--- src/rtl/nwc_mem_arb_pkg.sv ---
`default_nettype none
// ============================================================================
// Module      : nwc_mem_arb_pkg
// Description : Shared types for the banked coefficient-memory arbiter.
//               Holds the arbiter state encoding, the requester-id type, and
//               the request record (write, bn, ma, wdata) carried from the
//               selected requester into the command register.
//               The record fields are sized to the widest supported memory
//               ports; the arbiter rejects wider parameterisations at
//               elaboration.
// Revision    : 1.0  initial release
// ============================================================================
package nwc_mem_arb_pkg;

    typedef enum logic [1:0] {
        IDLE = 2'd0,
        OWN0 = 2'd1,
        OWN1 = 2'd2
    } arb_state_e;

    // 0 = host load/unload path, 1 = NTT butterfly engine
    typedef logic req_id_t;

    localparam int REQ_D_WIDTH  = 32;
    localparam int REQ_MA_WIDTH = 6;

    typedef struct packed {
        logic                    write;
        logic [REQ_D_WIDTH-1:0]  bn;
        logic [REQ_MA_WIDTH-1:0] ma;
        logic [REQ_D_WIDTH-1:0]  wdata;
    } mem_req_t;

    function automatic req_id_t other_id(input req_id_t id);
        return ~id;
    endfunction

endpackage
`default_nettype wire

--- src/rtl/nwc_mem_arb_grant.sv ---
`default_nettype none
// ============================================================================
// Module      : nwc_mem_arb_grant
// Description : Round-robin grant FSM with bounded burst for two requesters.
//               The current owner keeps the port while it stays valid, unless
//               the other requester is waiting and the owner has already had
//               BURST_MAX consecutive grants. req_ready is one-hot or zero.
// Ports       : clk, rst (async, active-high)
//               req_valid[1:0]  in   request present per requester
//               req_ready[1:0]  out  grant for this cycle (combinational)
// Revision    : 1.0  initial release
// ============================================================================
module nwc_mem_arb_grant
    import nwc_mem_arb_pkg::*;
#(
    parameter int BURST_MAX = 4
) (
    input  logic       clk,
    input  logic       rst,
    input  logic [1:0] req_valid,
    output logic [1:0] req_ready
);

    localparam int CNT_W = $clog2(BURST_MAX + 1);

    localparam logic [1:0]       C_IDLE      = IDLE;
    localparam logic [1:0]       C_OWN0      = OWN0;
    localparam logic [1:0]       C_OWN1      = OWN1;
    localparam logic [CNT_W-1:0] C_BURST_MAX = CNT_W'(BURST_MAX);

    logic [1:0]       r_state;
    logic [1:0]       w_state_nxt;
    logic             r_last;
    logic [CNT_W-1:0] r_cnt;
    logic [CNT_W-1:0] w_cnt_nxt;
    logic             w_grant;
    req_id_t          w_gid;
    req_id_t          w_owner;
    req_id_t          w_other;

    assign w_owner = (r_state == C_OWN1);
    assign w_other = other_id(w_owner);

    always_comb begin
        w_grant = 1'b0;
        w_gid   = 1'b0;
        if (r_state == C_IDLE) begin
            if (req_valid[0] && req_valid[1]) begin
                w_grant = 1'b1;
                w_gid   = ~r_last;
            end else if (req_valid[0]) begin
                w_grant = 1'b1;
                w_gid   = 1'b0;
            end else if (req_valid[1]) begin
                w_grant = 1'b1;
                w_gid   = 1'b1;
            end
        end else begin
            // Owner continues unless the other side is waiting and the burst
            // allowance is used up.
            if (req_valid[w_owner] && (!req_valid[w_other] || (r_cnt < C_BURST_MAX))) begin
                w_grant = 1'b1;
                w_gid   = w_owner;
            end else if (req_valid[w_other]) begin
                w_grant = 1'b1;
                w_gid   = w_other;
            end
        end
    end

    always_comb begin
        w_state_nxt = C_IDLE;
        w_cnt_nxt   = '0;
        if (w_grant) begin
            w_state_nxt = w_gid ? C_OWN1 : C_OWN0;
            if ((r_state != C_IDLE) && (w_gid == w_owner)) begin
                w_cnt_nxt = (r_cnt >= C_BURST_MAX) ? C_BURST_MAX : r_cnt + 1'b1;
            end else begin
                w_cnt_nxt = CNT_W'(1);
            end
        end
    end

    assign req_ready = w_grant ? (w_gid ? 2'b10 : 2'b01) : 2'b00;

    always_ff @(posedge clk or posedge rst) begin
        if (rst) begin
            r_state <= C_IDLE;
            r_last  <= 1'b1;
            r_cnt   <= '0;
        end else begin
            r_state <= w_state_nxt;
            r_cnt   <= w_cnt_nxt;
            if (w_grant) begin
                r_last <= w_gid;
            end
        end
    end

endmodule
`default_nettype wire

--- src/rtl/nwc_mem_arbiter.sv ---
`default_nettype none
// ============================================================================
// Module      : nwc_mem_arbiter
// Description : Two-requester arbiter/sequencer for the banked coefficient
//               memory (BN banks x MA words). Requester 0 = host, 1 = NTT
//               engine. An accepted request becomes a registered memory
//               command one cycle later; reads return tagged data two cycles
//               after acceptance.
// Ports       : clk, rst (async, active-high)
//               req_valid/req_ready/req_write/req_bn/req_ma/req_wdata [1:0]
//               mem_r_enable, mem_w_enable, mem_bn_idx, mem_ma_idx,
//               mem_data_in (registered command), mem_ans (read data in)
//               rsp_valid[1:0], rsp_data, err_range (sticky)
// Config      : MEM_ARB_RANGE_CHECK_EN - suppress memory enables for
//               out-of-range indices, return zero read data, raise err_range.
// Revision    : 1.0  initial release
// ============================================================================
module nwc_mem_arbiter
    import nwc_mem_arb_pkg::*;
#(
    parameter int D_WIDTH   = 32,
    parameter int BN        = 4,
    parameter int MA        = 64,
    parameter int MA_WIDTH  = 6,
    parameter int BURST_MAX = 4
) (
    input  logic                     clk,
    input  logic                     rst,
    input  logic [1:0]               req_valid,
    output logic [1:0]               req_ready,
    input  logic [1:0]               req_write,
    input  logic [1:0][D_WIDTH-1:0]  req_bn,
    input  logic [1:0][MA_WIDTH-1:0] req_ma,
    input  logic [1:0][D_WIDTH-1:0]  req_wdata,
    output logic                     mem_r_enable,
    output logic                     mem_w_enable,
    output logic [D_WIDTH-1:0]       mem_bn_idx,
    output logic [MA_WIDTH-1:0]      mem_ma_idx,
    output logic [D_WIDTH-1:0]       mem_data_in,
    input  logic [D_WIDTH-1:0]       mem_ans,
    output logic [1:0]               rsp_valid,
    output logic [D_WIDTH-1:0]       rsp_data,
    output logic                     err_range
);

    if ((BURST_MAX < 1) || (BN < 1) || (MA < 1) || (MA > (1 << MA_WIDTH)) ||
        (D_WIDTH > REQ_D_WIDTH) || (MA_WIDTH > REQ_MA_WIDTH)) begin : g_bad_params
        $error("nwc_mem_arbiter: illegal parameter combination");
    end

    logic     w_accept;
    req_id_t  w_id;
    mem_req_t w_sel;
    logic     w_range_bad;

    nwc_mem_arb_grant #(
        .BURST_MAX (BURST_MAX)
    ) u_grant (
        .clk       (clk),
        .rst       (rst),
        .req_valid (req_valid),
        .req_ready (req_ready)
    );

    // req_ready is one-hot, so bit 1 alone identifies the winner.
    assign w_accept = |(req_valid & req_ready);
    assign w_id     = req_ready[1];

    always_comb begin
        w_sel.write = req_write[w_id];
        w_sel.bn    = REQ_D_WIDTH'(req_bn[w_id]);
        w_sel.ma    = REQ_MA_WIDTH'(req_ma[w_id]);
        w_sel.wdata = REQ_D_WIDTH'(req_wdata[w_id]);
    end

`ifdef MEM_ARB_RANGE_CHECK_EN
    assign w_range_bad = (w_sel.bn >= REQ_D_WIDTH'(BN)) ||
                         ({1'b0, w_sel.ma} >= (REQ_MA_WIDTH + 1)'(MA));
`else
    assign w_range_bad = 1'b0;
`endif

    // ------------------------------------------------------------------
    // Command register: enables pulse for one cycle per accepted request;
    // address/data hold between commands.
    // ------------------------------------------------------------------
    logic                r_mem_r_enable;
    logic                r_mem_w_enable;
    logic [D_WIDTH-1:0]  r_mem_bn_idx;
    logic [MA_WIDTH-1:0] r_mem_ma_idx;
    logic [D_WIDTH-1:0]  r_mem_data_in;

    always_ff @(posedge clk or posedge rst) begin
        if (rst) begin
            r_mem_r_enable <= 1'b0;
            r_mem_w_enable <= 1'b0;
            r_mem_bn_idx   <= '0;
            r_mem_ma_idx   <= '0;
            r_mem_data_in  <= '0;
        end else begin
            r_mem_r_enable <= w_accept && !w_sel.write && !w_range_bad;
            r_mem_w_enable <= w_accept &&  w_sel.write && !w_range_bad;
            if (w_accept) begin
                r_mem_bn_idx  <= D_WIDTH'(w_sel.bn);
                r_mem_ma_idx  <= MA_WIDTH'(w_sel.ma);
                r_mem_data_in <= D_WIDTH'(w_sel.wdata);
            end
        end
    end

    assign mem_r_enable = r_mem_r_enable;
    assign mem_w_enable = r_mem_w_enable;
    assign mem_bn_idx   = r_mem_bn_idx;
    assign mem_ma_idx   = r_mem_ma_idx;
    assign mem_data_in  = r_mem_data_in;

    // ------------------------------------------------------------------
    // Response tag pipe. Stage 2 lines up with mem_ans. The "bad" bit marks
    // suppressed out-of-range reads so they return zero instead of stale
    // memory output.
    // ------------------------------------------------------------------
    logic    r_tag1_valid;
    req_id_t r_tag1_id;
    logic    r_tag1_bad;
    logic    r_tag2_valid;
    req_id_t r_tag2_id;
    logic    r_tag2_bad;

    always_ff @(posedge clk or posedge rst) begin
        if (rst) begin
            r_tag1_valid <= 1'b0;
            r_tag1_id    <= 1'b0;
            r_tag1_bad   <= 1'b0;
            r_tag2_valid <= 1'b0;
            r_tag2_id    <= 1'b0;
            r_tag2_bad   <= 1'b0;
        end else begin
            r_tag1_valid <= w_accept && !w_sel.write;
            r_tag1_id    <= w_id;
            r_tag1_bad   <= w_range_bad;
            r_tag2_valid <= r_tag1_valid;
            r_tag2_id    <= r_tag1_id;
            r_tag2_bad   <= r_tag1_bad;
        end
    end

    assign rsp_valid = {r_tag2_valid &&  r_tag2_id,
                        r_tag2_valid && !r_tag2_id};
    assign rsp_data  = (r_tag2_valid && !r_tag2_bad) ? mem_ans : '0;

`ifdef MEM_ARB_RANGE_CHECK_EN
    logic r_err_range;

    always_ff @(posedge clk or posedge rst) begin
        if (rst) begin
            r_err_range <= 1'b0;
        end else if (w_accept && w_range_bad) begin
            r_err_range <= 1'b1;
        end
    end

    assign err_range = r_err_range;
`else
    assign err_range = 1'b0;
`endif

endmodule
`default_nettype wire

--- config.mk ---
export PLATFORM = ihp-sg13g2
export DESIGN_NAME = nwc_mem_arbiter
export DESIGN_NICKNAME = d
export VERILOG_FILES = /design/src/rtl/nwc_mem_arb_pkg.sv /design/src/rtl/nwc_mem_arb_grant.sv /design/src/rtl/nwc_mem_arbiter.sv
export SDC_FILE = /design/constraint.sdc
export NUM_CORES = 1
export LEC_CHECK = 0
export BUFFER_PORTS_ARGS = -buffer_cell sg13g2_buf_4
export CORE_ASPECT_RATIO = 0.8
export CORE_MARGIN = 20
export CORE_UTILIZATION = 25
export CTS_CLUSTER_DIAMETER = 50
export DETAILED_ROUTE_END_ITERATION = 8
export GPL_ROUTABILITY_DRIVEN = 1
export PLACE_DENSITY = 0.6
export SETUP_SLACK_MARGIN = 0.15
export SLEW_MARGIN = 20
export SYNTH_ARGS = -nofsm -noshare
export SYNTH_HDL_FRONTEND = slang
export SYNTH_SLANG_ARGS = --single-unit
--- constraint.sdc ---
create_clock -name clk -period 5.4 [get_ports clk]
set_clock_uncertainty 0.1 [all_clocks]
set_input_delay 0.81 -clock clk [delete_from_list [all_inputs] [get_ports clk]]
set_output_delay 0.81 -clock clk [all_outputs]
set_load 0.02 [all_outputs]
--- ihp-sg13g2_excerpts/config.mk ---
# Some lines of ihp-sg13g2/config.mk
# A value set with ?= is a default, which the design's own settings replace.
export DONT_USE_CELLS += \
sg13g2_lgcp_1 \
sg13g2_sighold \
sg13g2_slgcp_1 \
sg13g2_dfrbp_2
export MIN_ROUTING_LAYER    ?= Metal2
export MAX_ROUTING_LAYER    ?= Metal5
--- ihp-sg13g2_excerpts/tech.lef ---
# Some lines of ihp-sg13g2/lef/sg13g2_tech.lef
LAYER Metal2
  TYPE ROUTING ;
  DIRECTION VERTICAL ;
  PITCH 0.48 ;
  WIDTH 0.20 ;
END Metal2
LAYER Metal3
  TYPE ROUTING ;
  DIRECTION HORIZONTAL ;
  PITCH 0.42 ;
  WIDTH 0.20 ;
END Metal3
LAYER Metal4
  TYPE ROUTING ;
  DIRECTION VERTICAL ;
  PITCH 0.48 ;
  WIDTH 0.20 ;
END Metal4
LAYER Metal5
  TYPE ROUTING ;
  DIRECTION HORIZONTAL ;
  PITCH 0.42 ;
  WIDTH 0.20 ;
END Metal5
# Some lines of ihp-sg13g2/lef/sg13g2_stdcell.lef
SITE CoreSite
  CLASS CORE ;
  SIZE 0.48 BY 3.78 ;
END CoreSite
--- ihp-sg13g2_excerpts/setRC.tcl ---
# Some lines of ihp-sg13g2/setRC.tcl
# kohm/um and pF/um, for estimates until the routed wires are extracted.
set_layer_rc -layer Metal2 -resistance 2.53519E-03 -capacitance 1.69121E-04
set_layer_rc -layer Metal3 -resistance 1.54329E-03 -capacitance 1.82832E-04
set_layer_rc -layer Metal4 -resistance 6.31424E-04 -capacitance 1.66454E-04
set_layer_rc -layer Metal5 -resistance 6.84051E-04 -capacitance 8.57431E-05
set_wire_rc -signal -resistance 2.07259E-03 -capacitance 1.73072E-04
set_wire_rc -clock -resistance 2.48603E-03 -capacitance 1.44812E-04
--- ihp-sg13g2_excerpts/cells.lib ---
/* Parts of the Liberty data used for synthesis and timing (excerpt, values as in the source). It
   holds, for a selection of cell families, the type with the most instances after synthesis of run
   1. It also covers part of the worst setup path after synthesis of run 1. Some of that path's arcs
   have their delay table, with only the index points near the path's slews and loads. Of an arc's
   conditions, only those that set its delay on the path are kept. The other tables are samples, cut
   to their first index points. Other cells, attributes and tables are omitted. */
/* ihp-sg13g2/lib/sg13g2_stdcell_typ_1p20V_25C.lib */
library (sg13g2_stdcell_typ_1p20V_25C) {
  delay_model : table_lookup;
  capacitive_load_unit (1,pf);
  leakage_power_unit : "1pW";
  time_unit : "1ns";
  voltage_unit : "1V";
  nom_temperature : 25;
  nom_voltage : 1.2;
  operating_conditions (sg13g2_stdcell_typ_1p20V_25C) {
    process : 1;
    temperature : 25;
    voltage : 1.2;
  }
  power_lut_template (POWER_7x7ds1) {
    variable_1 : input_transition_time;
    variable_2 : total_output_net_capacitance;
  }
  lu_table_template (TIMING_DELAY_7x7ds1) {
    variable_1 : input_net_transition;
    variable_2 : total_output_net_capacitance;
  }
  power_lut_template (passive_POWER_7x1ds1) {
    variable_1 : input_transition_time;
  }
  cell (sg13g2_and2_1) {
    area : 9.072;
    cell_leakage_power : 137.61;
    pin (X) {
      direction : "output";
      function : "(A*B)";
      timing () {
        related_pin : "B";
        timing_sense : positive_unate;
        timing_type : combinational;
        cell_fall (TIMING_DELAY_7x7ds1) {
          index_1 ("0.0186, 0.0966");
          index_2 ("0.001, 0.0234");
          values ( \
            "0.0614448, 0.117965", \
            "0.0973659, 0.155017" \
          );
        }
      }
    }
    pin (A) {
      direction : "input";
      capacitance : 0.00254256;
    }
    pin (B) {
      direction : "input";
      capacitance : 0.00253612;
    }
  }
  cell (sg13g2_buf_1) {
    area : 7.2576;
    cell_leakage_power : 110.317;
    pin (X) {
      direction : "output";
      function : "A";
    }
    pin (A) {
      direction : "input";
      capacitance : 0.00226339;
    }
  }
  cell (sg13g2_buf_8) {
    area : 23.5872;
    pin (X) {
      direction : "output";
      function : "A";
      timing () {
        related_pin : "A";
        timing_sense : positive_unate;
        timing_type : combinational;
        cell_fall (TIMING_DELAY_7x7ds1) {
          index_1 ("0.0186, 0.0966, 0.174");
          index_2 ("0.001, 0.1872");
          values ( \
            "0.0630408, 0.128584", \
            "0.100198, 0.166951", \
            "0.124937, 0.193854" \
          );
        }
      }
    }
    pin (A) {
      direction : "input";
      capacitance : 0.00856578;
    }
  }
  cell (sg13g2_dfrbpq_1) {
    area : 48.9888;
    cell_leakage_power : 510.516;
    pin (Q) {
      direction : "output";
      function : "IQ";
    }
    pin (CLK) {
      direction : "input";
      capacitance : 0.00276968;
      internal_power () {
        rise_power (passive_POWER_7x1ds1) {
          index_1 ("0.0186, 0.0966");
          values ( \
            "0.0110468, 0.0106605" \
          );
        }
      }
    }
    pin (D) {
      direction : "input";
      capacitance : 0.00141962;
    }
    pin (RESET_B) {
      direction : "input";
      capacitance : 0.00508666;
    }
    ff (IQ,IQN) {
      clear : "RESET_B'";
      clocked_on : "CLK";
      next_state : "D";
    }
  }
  cell (sg13g2_inv_1) {
    area : 5.4432;
    pin (Y) {
      direction : "output";
      function : "!(A)";
      timing () {
        related_pin : "A";
        timing_sense : negative_unate;
        timing_type : combinational;
        cell_rise (TIMING_DELAY_7x7ds1) {
          index_1 ("0.0186, 0.0966, 0.174");
          index_2 ("0.001, 0.0234, 0.039, 0.0648");
          values ( \
            "0.0205647, 0.0848969, 0.128137, 0.199515", \
            "0.0398334, 0.127379, 0.172342, 0.243951", \
            "0.0494593, 0.16103, 0.211237, 0.285953" \
          );
        }
      }
    }
    pin (A) {
      direction : "input";
      capacitance : 0.00286745;
    }
  }
  cell (sg13g2_mux2_1) {
    area : 18.144;
    cell_leakage_power : 246.339;
    pin (X) {
      direction : "output";
      function : "(!S*A0)+(S*A1)";
      internal_power () {
        related_pin : "S";
        rise_power (POWER_7x7ds1) {
          index_1 ("0.0186, 0.0966, 0.174");
          index_2 ("0.001, 0.0234, 0.039");
          values ( \
            "0.00907677, 0.00945737, 0.00948487", \
            "0.00898543, 0.00934673, 0.00940513", \
            "0.00895423, 0.00924473, 0.00930633" \
          );
        }
      }
    }
    pin (A0) {
      direction : "input";
      capacitance : 0.00278055;
    }
    pin (A1) {
      direction : "input";
      capacitance : 0.00288461;
    }
    pin (S) {
      direction : "input";
      capacitance : 0.00505031;
    }
  }
  cell (sg13g2_nand3_1) {
    area : 9.072;
    pin (Y) {
      direction : "output";
      function : "!(A*B*C)";
      timing () {
        related_pin : "C";
        timing_sense : negative_unate;
        timing_type : combinational;
        cell_fall (TIMING_DELAY_7x7ds1) {
          index_1 ("0.0186, 0.0966");
          index_2 ("0.001, 0.0234");
          values ( \
            "0.0571511, 0.192513", \
            "0.0828929, 0.223763" \
          );
        }
      }
    }
    pin (A) {
      direction : "input";
      capacitance : 0.00287977;
    }
    pin (B) {
      direction : "input";
      capacitance : 0.00300949;
    }
    pin (C) {
      direction : "input";
      capacitance : 0.00297917;
    }
  }
  cell (sg13g2_o21ai_1) {
    area : 9.072;
    pin (Y) {
      direction : "output";
      function : "!((A1+A2)*B1)";
      timing () {
        related_pin : "B1";
        timing_sense : negative_unate;
        timing_type : combinational;
        when : "(!A1 * A2)";
        cell_rise (TIMING_DELAY_7x7ds1) {
          index_1 ("0.0186, 0.0966");
          index_2 ("0.001, 0.0234");
          values ( \
            "0.0262113, 0.103863", \
            "0.049992, 0.147256" \
          );
        }
      }
    }
    pin (A1) {
      direction : "input";
      capacitance : 0.00337155;
    }
    pin (A2) {
      direction : "input";
      capacitance : 0.0033406;
    }
    pin (B1) {
      direction : "input";
      capacitance : 0.00320963;
    }
  }
}
Cells and area after synthesis of run 1, for the excerpt's cell types
{ "synth_cell_usage": {"columns": ["lib_cell", "n", "area_um2"], "rows": [
  ["mux2_1", 140, 2540.2],
  ["dfrbpq_1", 80, 3919.1],
  ["and2_1", 34, 308.4],
  ["buf_1", 12, 87.1],
  ["o21ai_1", 7, 63.5],
  ["inv_1", 7, 38.1],
  ["buf_8", 4, 94.3],
  ["nand3_1", 3, 27.2],
  ["types not in the excerpt (14)", 31, 544.3],
  ["total", 318, 7622.3]
]} }

Slew, load and delay along the worst setup path after synthesis of run 1
OpenSTA, ideal clock, no wires.
{ "synth_path_start": {"path_kind": "input to output", "port_arrival_ns": 0.8100} }
{ "synth_arcs": {"columns": ["lib_cell", "pins", "edge_in_out", "input_transition_ns", "fanout", "output_load_pF", "arc_delay_ns", "t_out_ns"], "rows": [
  ["buf_8", "A -> X", "fall -> fall", 0.0000, 6, 0.0211, 0.0612, 0.8712],
  ["and2_1", "B -> X", "fall -> fall", 0.0229, 1, 0.0031, 0.0688, 0.9400],
  ["o21ai_1", "B1 -> Y", "fall -> rise", 0.0216, 1, 0.0031, 0.0345, 0.9745],
  ["nand3_1", "C -> Y", "rise -> fall", 0.0707, 1, 0.0084, 0.1204, 1.0949],
  ["buf_8", "A -> X", "fall -> fall", 0.0952, 9, 0.1252, 0.1440, 1.2389],
  ["inv_1", "A -> Y", "fall -> rise", 0.0630, 3, 0.0243, 0.1115, 1.3504]
]} }
{ "synth_capture": {"arrival_ns": 1.3504, "t_required_ns": 4.4900, "setup_slack_ns": 3.1396} }

==> results by group, run 1 <==
Detailed routing
  • Vias per Instance: between 5 and 6
  • Routed via count: ~3400
  • WL final: approximately 23 mm
  • Routed length per instance: 35.82 um
  • Post-route ant nets: 0
  • Iter 0 DRT Violations: 100
  • Residual DRC: 0
  • DRT Pass-1 Iters: 4

Timing
  • Max-Slew Margin vs Limit: 0.8365
  • Fin Setup TNS: 0 ps
  • Max-fanout violation count: 1
  • Highest clock rate: 0.3942 GHz
  • RSZ-0062 raised after global routing: no
  • Final worst path period share: 0.4697
  • Setup violators final: 0
  • Tmin final: 2536 ps
  • Hold Fails Final Rpt: 0
  • Worst-margin pin slew: 409.9 ps
  • Final Max Tran Viols: 0

Power
  • Sequential share of power: 0.473
  • VDD IR max: 0.002083 V
  • Internal Power: 1.566 mW
  • Pleak: between 1000 and 1500 nW
  • Clock share of power: 0.324
  • PD cells: 157.7 nW/um^2
  • Sw Share: 0.1906
  • P_sw: 0.3691 mW
  • Logic pwr share: 0.203

Global routing
  • Total track usage: 0.06491
  • First-pass GRT wire length: 32.75 mm
  • Initial antenna violation count: 0
  • Number of global-route vias before repair: 3935
  • Total grt overflow: 0
  • Largest net degree at the start of global routing: 17

Synth
  • Sequential fraction of the synthesis area: 0.5142
  • Unique masters post-synth: 22
  • Yosys reg bits: 80
  • Post-Syn Area: approximately 7600 sq um
  • Syn nets: 496
  • Area share of the largest cell type after synthesis: 0.5142
  • Avg Cell Area, Syn: 23.97 sq um
  • Synth Flop Type: dfrbpq_1
  • Mapped Cells: roughly 320
  • Area leader, netlist: dfrbpq_1
  • Synth top area cells: dfrbpq_1, mux2_1, buf_16
  • Yosys Warn Count: 1

Cells and area
  • Core Util, Final: 0.4166
  • ANT cells: 0
  • Footprint of the multi-input gates: 3150 sq um
  • Proportion of layout cells with a drive suffix above 1: 0.4763
  • Register area: roughly 4000 sq um
  • Area Growth Syn to Fin: 61.06%
  • Fillers: about 1700
  • Final nets: just over 800

Worst setup path
  • Flop-to-flop setup slack: 3550 ps
  • Worst Path Arrival: 1630 ps
  • CP startpoint kind: input pin
  • CP max FO: 8
  • End of the worst register-to-register path: mem_bn_idx[25]$_DFFE_PP0P_
  • WP data required: 4490 ps
  • CP Capture Type: output port
  • CP Class: input pin to output port
  • Critical R2R Launch: r_tag1_id$_DFF_PP0_
  • Worst r2r path cells: 7

Floorplanning
  • Core Region: 29470 sq um
  • Die height: 196.2 um
  • Row count: 40
  • Initial Util: 0.2587
  • Tap Count: 0
  • Die area: between 40000 and 50000 sq um
  • I/O pins: 287
  • Die X: 235.2 um

Clock tree
  • CTS Sinks: 80
  • Cts hold-fix bufs: 0
  • Clk root buf: buf_8
  • Htree depth: 4
  • CTS clk-pin slew, worst paths: 30 ps
  • Clock latency on the worst-skew pair: roughly 290 ps
  • Clock tree buffer depth: 2
  • CTS resizes: 0
  • CTS tree: done
  • Post-CTS Setup Inserts: 0
  • TritonCTS Buffers: 17

Place
  • Routability cong.: 0.6003
  • Post-DP HPWL: approximately 20 mm
  • Input/output buffers: 285

Worst hold path
  • HP Class: flip-flop to flip-flop
  • Worst Hold End: r_tag2_valid$_DFF_PP0_
  • Hold path startpoint: mem_r_enable$_DFF_PP0_
  • Hold depth: 0

Run status
  • Failing checks: max-fanout violations
  • Run status: complete, but fails checks

Job
  • Max cap viols: 0
[flip-flops by register name (all words and copies together) (netlist names)]
signal	count
mem_r_enable	1
mem_data_in	32
mem_w_enable	1
u_grant.r_state	1
r_tag2_id	1
mem_bn_idx	32
u_grant.r_cnt	3
mem_ma_idx	6
r_tag2_valid	1
r_tag1_id	1
u_grant.r_last	1
[synth_stat cells, types with 2 or more instances]
cell type	n
and2_1	34
nor2b_1	3
dfrbpq_1	80
o21ai_1	7
inv_1	7
nor2_1	4
mux2_1	140
buf_8	4
nand2b_1	2
a21oi_1	4
nand3_1	3
nand2_1	2
a21o_1	2
buf_16	7
buf_1	12
[metrics by stage]
step	hold WS (ps)	cell area [sq um]	power, mW	setup WS [ps]	instances
3_5_place_dp	114.5	11530	1.320	2852	617
4_1_cts	113.2	12280	1.956	2839	634
3_3_place_gp	110.9	11530	1.317	2893	617
5_1_grt	134.5	12280	2.010	2773	634
2_1_floorplan	120.6	7622	1.123	2894	318
6_report	117.3	12280	1.936	2864	634
[layout by cell type (no fill, tap or decap)]
master / instances
buf_8: 1
tielo: 1
dfrbpq_1: 80
nand3b_1: 1
nand3_1: 3
o21ai_1: 7
a221oi_1: 1
inv_1: 7
buf_16: 16
or2_1: 1
buf_1: 38
nor2b_1: 3
nand2_1: 2
nand2b_1: 2
nor2_1: 4
mux2_1: 140
nor3_1: 1
and2_1: 34
xnor2_1: 1
a21o_1: 2
buf_4: 285
a21oi_1: 4
[kinds of logic after synthesis]
logic type | synth area share
simple gates | 0.05975
mux | 0.3333
buf+inv | 0.07165
xor+xnor | 0.001904
flops | 0.5142
compound gates | 0.01833
other cells | 0.0009522
[worst max-delay path by stage]
stage | startpoint | endpoint
2_1_floorplan | rst | mem_bn_idx[0]$_DFFE_PP0P_
3_3_place_gp | req_valid[1] | req_ready[0]
3_5_place_dp | req_valid[1] | req_ready[0]
4_1_cts | req_valid[1] | req_ready[0]
5_1_grt | req_valid[1] | req_ready[0]
6_report | req_valid[1] | req_ready[0]
[routing by layer]
metal / up-vias / GRT usage / wire [um]
Metal4: 2 / 0 / 137
Metal2: 1536 / 0.1393 / 10550
Metal3: 12 / 0.1215 / 12010
Metal1: 1806 / - / -
Metal5: - / 0 / 9
[final cells by class]
cell class / instances / area share
timing repair buffer: 323 / 0.3594
sequential: 80 / 0.3192
multi-input combinational: 206 / 0.2566
clock buffer: 17 / 0.06104
inverter: 7 / 0.003104
tie: 1 / 0.0005912
[critical path, stage by stage]
cell and delay (ps):
buf_4 60, and2_1 70, o21ai_1 40, nand3_1 370, inv_1 140, buf_4 140
[power by group through the flow]
stage                     sequential, mW  combinational (mW)  clock (mW)
final                              0.916               0.393       0.627
after global routing               0.923               0.419       0.668
after detailed placement           0.921               0.399           0
after global placement             0.923               0.394           0
after floorplan                    0.954               0.169           0
after CTS                          0.917               0.400       0.639
No activity file was read; power rests on OpenSTA's default activity.
==> inputs of run 2 (changes only) <==
- PLACE_DENSITY: 0.6 -> 0.62
- clock period: 5.4 -> 2.2 ns (I/O delays scaled with it)
==> results by group, run 2 (synthesis gave the netlist of run 1 again) <==
Timing
  • Highest clock rate: about 0.6 GHz
  • Fin Setup TNS: 0 ps
  • Max-fanout violation count: 1
  • Max-Slew Margin vs Limit: 0.8833
  • RSZ-0062 raised after global routing: no
  • Worst-margin pin slew: 292.6 ps
  • Hold Fails Final Rpt: 0
  • Final Max Tran Viols: 0
  • Setup violators final: 0
  • Tmin final: 1668 ps
  • Final worst path period share: 0.7583

Power
  • VDD IR max: between 0.005 and 0.006 V
  • Pleak: roughly 1200 nW
  • PD cells: 386.6 nW/um^2

Detailed routing
  • Routed length per instance: 34.98 um
  • Metal4 WL: between 90 and 100 um
  • Residual DRC: 0
  • Wl on Metal2: 10.57 mm
  • Post-route ant nets: 0
  • Vias per Instance: around 5.3
  • DRT Pass-1 Iters: 4
  • WL final: 22.35 mm
  • Iter 0 DRT Violations: 77
  • Routed wl Metal3: 11.68 mm
  • Routed via count: 3372

Global routing
  • Total grt overflow: 0
  • Largest net degree at the start of global routing: 17
  • First-pass GRT wire length: 32.18 mm
  • Number of global-route vias before repair: 4008
  • Total track usage: 0.06382
  • Initial antenna violation count: 0

Worst setup path
  • End of the worst register-to-register path: mem_bn_idx[16]$_DFFE_PP0P_
  • Crit path max-delay cell type: dfrbpq_1
  • Critical R2R Launch: u_grant.r_cnt[2]$_DFF_PP0_
  • Buffers plus inverters on the worst setup path: 3
  • Worst r2r path cells: 7
  • Crit. Startpoint: u_grant.r_cnt[2]$_DFF_PP0_
  • Worst Path Arrival: 1240 ps
  • CP Class: flip-flop to output port
  • CP Capture Type: output port
  • WP data required: about 1800 ps
  • Crit path largest cell delay: 240 ps
  • CP max FO: 8
  • CP startpoint kind: flip-flop
  • Crit path depth: 6
  • Cell family with most CP delay: buffers and inverters
  • Worst path cell trace: nor2_1 -> nand3_1 -> nand3_1 -> buf_1 -> inv_1 -> buf_4
  • Flop-to-flop setup slack: 610 ps
  • CP endpoint: req_ready[0]
  • Most frequent CP cell: nand3_1

Place
  • Input/output buffers: 285
  • Routability cong.: 0.6058
  • Post-DP HPWL: slightly below 20 mm
  • Placed Cells: 622

Clock tree
  • Clock tree buffer depth: 2
  • Clock latency on the worst-skew pair: around 300 ps
  • CTS Sinks: 80
  • CTS clk-pin slew, worst paths: 30 ps
  • Htree depth: 4
  • CTS resizes: 0
  • TritonCTS Buffers: 17
  • Post-CTS Setup Inserts: 0
  • CTS tree: done
  • Cts hold-fix bufs: 0
  • Clk root buf: buf_8

Floorplanning
  • Initial Util: 0.2587
  • I/O pins: 287
  • Die height: 196.2 um
  • Die area: 46140 sq um
  • Core Region: 29470 sq um
  • Die X: roughly 240 um
  • Tap Count: 0
  • Row count: 40

Cells and area
  • ANT cells: 0
  • Area Growth Syn to Fin: 61.60%
  • Final nets: 819
  • Commonest non-fill, non-tap cell in the layout: buf_4
  • Proportion of layout cells with a drive suffix above 1: 0.4773
  • Final std cells w/o fill: about 640
  • Commonest cells after routing, fill and taps aside: buf_4, mux2_1, dfrbpq_1

Worst hold path
  • HP Class: input pin to flip-flop
  • Hold depth: 2
  • Hold path startpoint: req_write[0]

Run status
  • Run status: complete, but fails checks
  • Failing checks: max-fanout violations

Job
  • Max cap viols: 0
## run 2: worst min-delay path by stage
stage                                   to
floorplan              r_tag2_id$_DFF_PP0_
global placement    r_tag2_valid$_DFF_PP0_
detailed placement  r_tag2_valid$_DFF_PP0_
CTS                 mem_r_enable$_DFF_PP0_
global route        mem_r_enable$_DFF_PP0_
finish              mem_r_enable$_DFF_PP0_
## run 2: final cells by class
| cell class | instances | area, sq um |
|---|---|---|
| fill | 1715 | 17150 |
| timing repair buffer | 328 | 4454 |
| sequential | 80 | 3919 |
| multi-input combinational | 206 | 3150 |
| clock buffer | 17 | 749.3 |
| inverter | 7 | 38.10 |
| tie | 1 | 7.258 |
## run 2: metal layers
layer	track usage	share of wire	up-vias
Metal1	-	-	1813
Metal2	0.1384	0.47	1534
Metal3	0.1184	0.52	25
Metal4	0	0.0042	0
Metal5	0	0	-
## run 2: metrics by stage
stage	total power [mW]	util	hold WS (ps)	setup slack (ps)	cell area (sq um)
3_3_place_gp	3.235	0.3926	101.6	417.3	11570
6_report	4.762	0.4180	90.31	531.8	12320
4_1_cts	4.815	0.4180	71.29	488.9	12320
5_1_grt	4.940	0.4180	43.22	332.9	12320
3_5_place_dp	3.241	0.3926	98.24	369.7	11570
2_1_floorplan	2.755	-	120.6	174.2	7622
## run 2: report_power, final
group          internal (mW)  switching [mW]  total (mW)
clock                   1.09           0.460        1.55
combinational          0.590           0.376       0.967
sequential              2.17          0.0785        2.25
total                   3.85           0.914        4.76
## run 2: worst register-to-register path, stage by stage (launching register included)
cell      delay (ps)
dfrbpq_1         240
nor2_1           110
nand3_1          100
nand3_1           80
buf_1            210
buf_1            200
buf_1            240
mux2_1           210
==> inputs of run 3 (changes only) <==
- PLACE_DENSITY: 0.62 -> 0.6
- clock period: 2.2 -> 1.6 ns (I/O delays scaled with it)
==> results by group, run 3 (synthesis gave the netlist of run 1 again) <==
Run status
  • Run status: complete, but fails checks
  • Failing checks: max-fanout violations

Global routing
  • Total grt overflow: 0
  • Largest net degree at the start of global routing: 17
  • First-pass GRT wire length: around 33 mm
  • Number of global-route vias before repair: 4052
  • Total track usage: 0.06637
  • Initial antenna violation count: 0

Detailed routing
  • Metal4 WL: 76 um
  • Vias per Instance: 5.278
  • Routed via count: around 3400
  • Wl on Metal2: 11.64 mm
  • DRT Pass-1 Iters: 4
  • Routed length per instance: roughly 35 um
  • WL final: 22.94 mm
  • Routed wl Metal3: around 11 mm
  • Post-route ant nets: 0
  • Residual DRC: 0
  • Iter 0 DRT Violations: 90

Worst hold path
  • Hold depth: 2
  • Hold path startpoint: req_wdata[21]
  • Worst Hold End: mem_data_in[21]$_DFFE_PP0P_
  • HP Class: input pin to flip-flop

Worst setup path
  • CP Class: flip-flop to output port
  • Crit path max-delay cell type: dfrbpq_1
  • Crit path largest cell delay: 180 ps
  • Worst Path Arrival: 1010 ps
  • Critical R2R Launch: u_grant.r_last$_DFFE_PP1P_
  • WP data required: 1260 ps
  • CP Capture Type: output port
  • Flop-to-flop setup slack: 280 ps
  • Worst r2r path cells: 8
  • Cell family with most CP delay: simple AND/OR/NAND/NOR gates
  • End of the worst register-to-register path: mem_bn_idx[19]$_DFFE_PP0P_
  • CP max FO: 3
  • Worst path cell trace: nor2b_1 -> o21ai_1 -> nand3_1 -> buf_8 -> inv_4 -> buf_8
  • Buffers plus inverters on the worst setup path: 3
  • CP startpoint kind: flip-flop
  • Most frequent CP cell: buf_8

Cells and area
  • Proportion of layout cells with a drive suffix above 1: 0.5015
  • Commonest cells after routing, fill and taps aside: buf_4, mux2_1, dfrbpq_1
  • Fin area: roughly 13000 sq um
  • Core Util, Final: 0.4246
  • Final nets: 830
  • ANT cells: 0
  • Area Growth Syn to Fin: 64.15%
  • Commonest non-fill, non-tap cell in the layout: buf_4

Power
  • Pleak: 1195 nW
  • Power Total: 6.589 mW
  • PD cells: 526.6 nW/um^2
  • VDD IR max: 0.01035 V

Clock tree
  • Htree depth: 4
  • TritonCTS Buffers: 17
  • CTS tree: done
  • Clk root buf: buf_8
  • CTS clk-pin slew, worst paths: roughly 30 ps
  • Clock tree buffer depth: 2
  • Clock latency on the worst-skew pair: between 200 and 300 ps
  • CTS Sinks: 80

Timing
  • Final worst path period share: 0.8462
  • Final Max Tran Viols: 0
  • Setup violators final: 0
  • Fin Setup TNS: 0 ps
  • Tmin final: 1354 ps
  • Max-Slew Margin vs Limit: 0.8992
  • Worst-margin pin slew: 252.8 ps
  • Highest clock rate: 0.7386 GHz
  • Hold Fails Final Rpt: 0
  • RSZ-0062 raised after global routing: no
  • Max-fanout violation count: 1

Floorplanning
  • Die X: 235.2 um
  • Initial Util: 0.2587
  • Row count: 40
  • I/O pins: roughly 290
  • Tap Count: 0
  • Die area: approximately 46000 sq um
  • Die height: roughly 200 um
  • Core Region: 29470 sq um

Place
  • Routability cong.: 0.5986
  • Input/output buffers: roughly 290
  • Area of placed instances: 11640 sq um
  • Post-DP HPWL: ~20 mm

Job
  • Max cap viols: 0
run 3: cell count changes in the layout (fill, tap and decap cells not counted), moves of 2 or more:
| cell | change |
|---|---|
| buf_8 | +3 |
| dlygate4sd3_1 | +2 |
| buf_1 | -4 |
| dfrbpq_1 | -4 |
| inv_1 | -2 |
| buf_2 | +9 |
| dfrbpq_2 | +4 |
run 3: where the power goes:
part / internal (mW) / total [mW] / switching, mW
Clock: 1.49 / 2.14 / 0.642
Combinational: 0.836 / 1.36 / 0.524
Sequential: 2.98 / 3.09 / 0.107
Total: 5.31 / 6.59 / 1.27
run 3: per-layer routing:
metal	global-route usage	share of wire
Metal5	0	0
Metal3	0.1182	0.49
Metal4	0	0.0033
Metal2	0.1501	0.51
run 3: through the flow:
step / setup slack, ps / cells / hold slack [ps]
global placement: 221.4 / 625 / 102.1
floorplan: 355.8 / 318 / 120.6
global route: 145.5 / 650 / 0.7052
CTS: 134.5 / 646 / 8.946
finish: 246.1 / 650 / 36.09
detailed placement: 197.2 / 625 / 108.3
run 3: worst max path at each step:
stage / from / to / slack (ps) / depth (start not counted)
2_1_floorplan: rst / mem_bn_idx[0]$_DFFE_PP0P_ / 360 / 1
3_3_place_gp: req_valid[1] / mem_ma_idx[5]$_DFFE_PP0P_ / 220 / 7
3_5_place_dp: req_valid[1] / mem_data_in[22]$_DFFE_PP0P_ / 200 / 7
4_1_cts: u_grant.r_cnt[2]$_DFF_PP0_ / req_ready[0] / 130 / 6
5_1_grt: r_tag1_id$_DFF_PP0_ / req_ready[0] / 150 / 6
6_report: u_grant.r_last$_DFFE_PP1P_ / req_ready[0] / 250 / 6
run 3: area by class of cell:
type | count | area, sq um
timing repair buffer | 339 | 4625
clock buffer | 17 | 749.3
multi-input combinational | 206 | 3159
inverter | 7 | 45.36
sequential | 80 | 3926
fill | 1733 | 16950
tie | 1 | 7.258
run 3: timing repair:
action	4_1_cts	5_1_grt
setup endpoints to repair	12	65
hold buffers	1	1
endpoints found under the hold margin	1	1
pin swaps	1	1
resized for setup	3	14
cloned	0	0
setup buffers	3	3
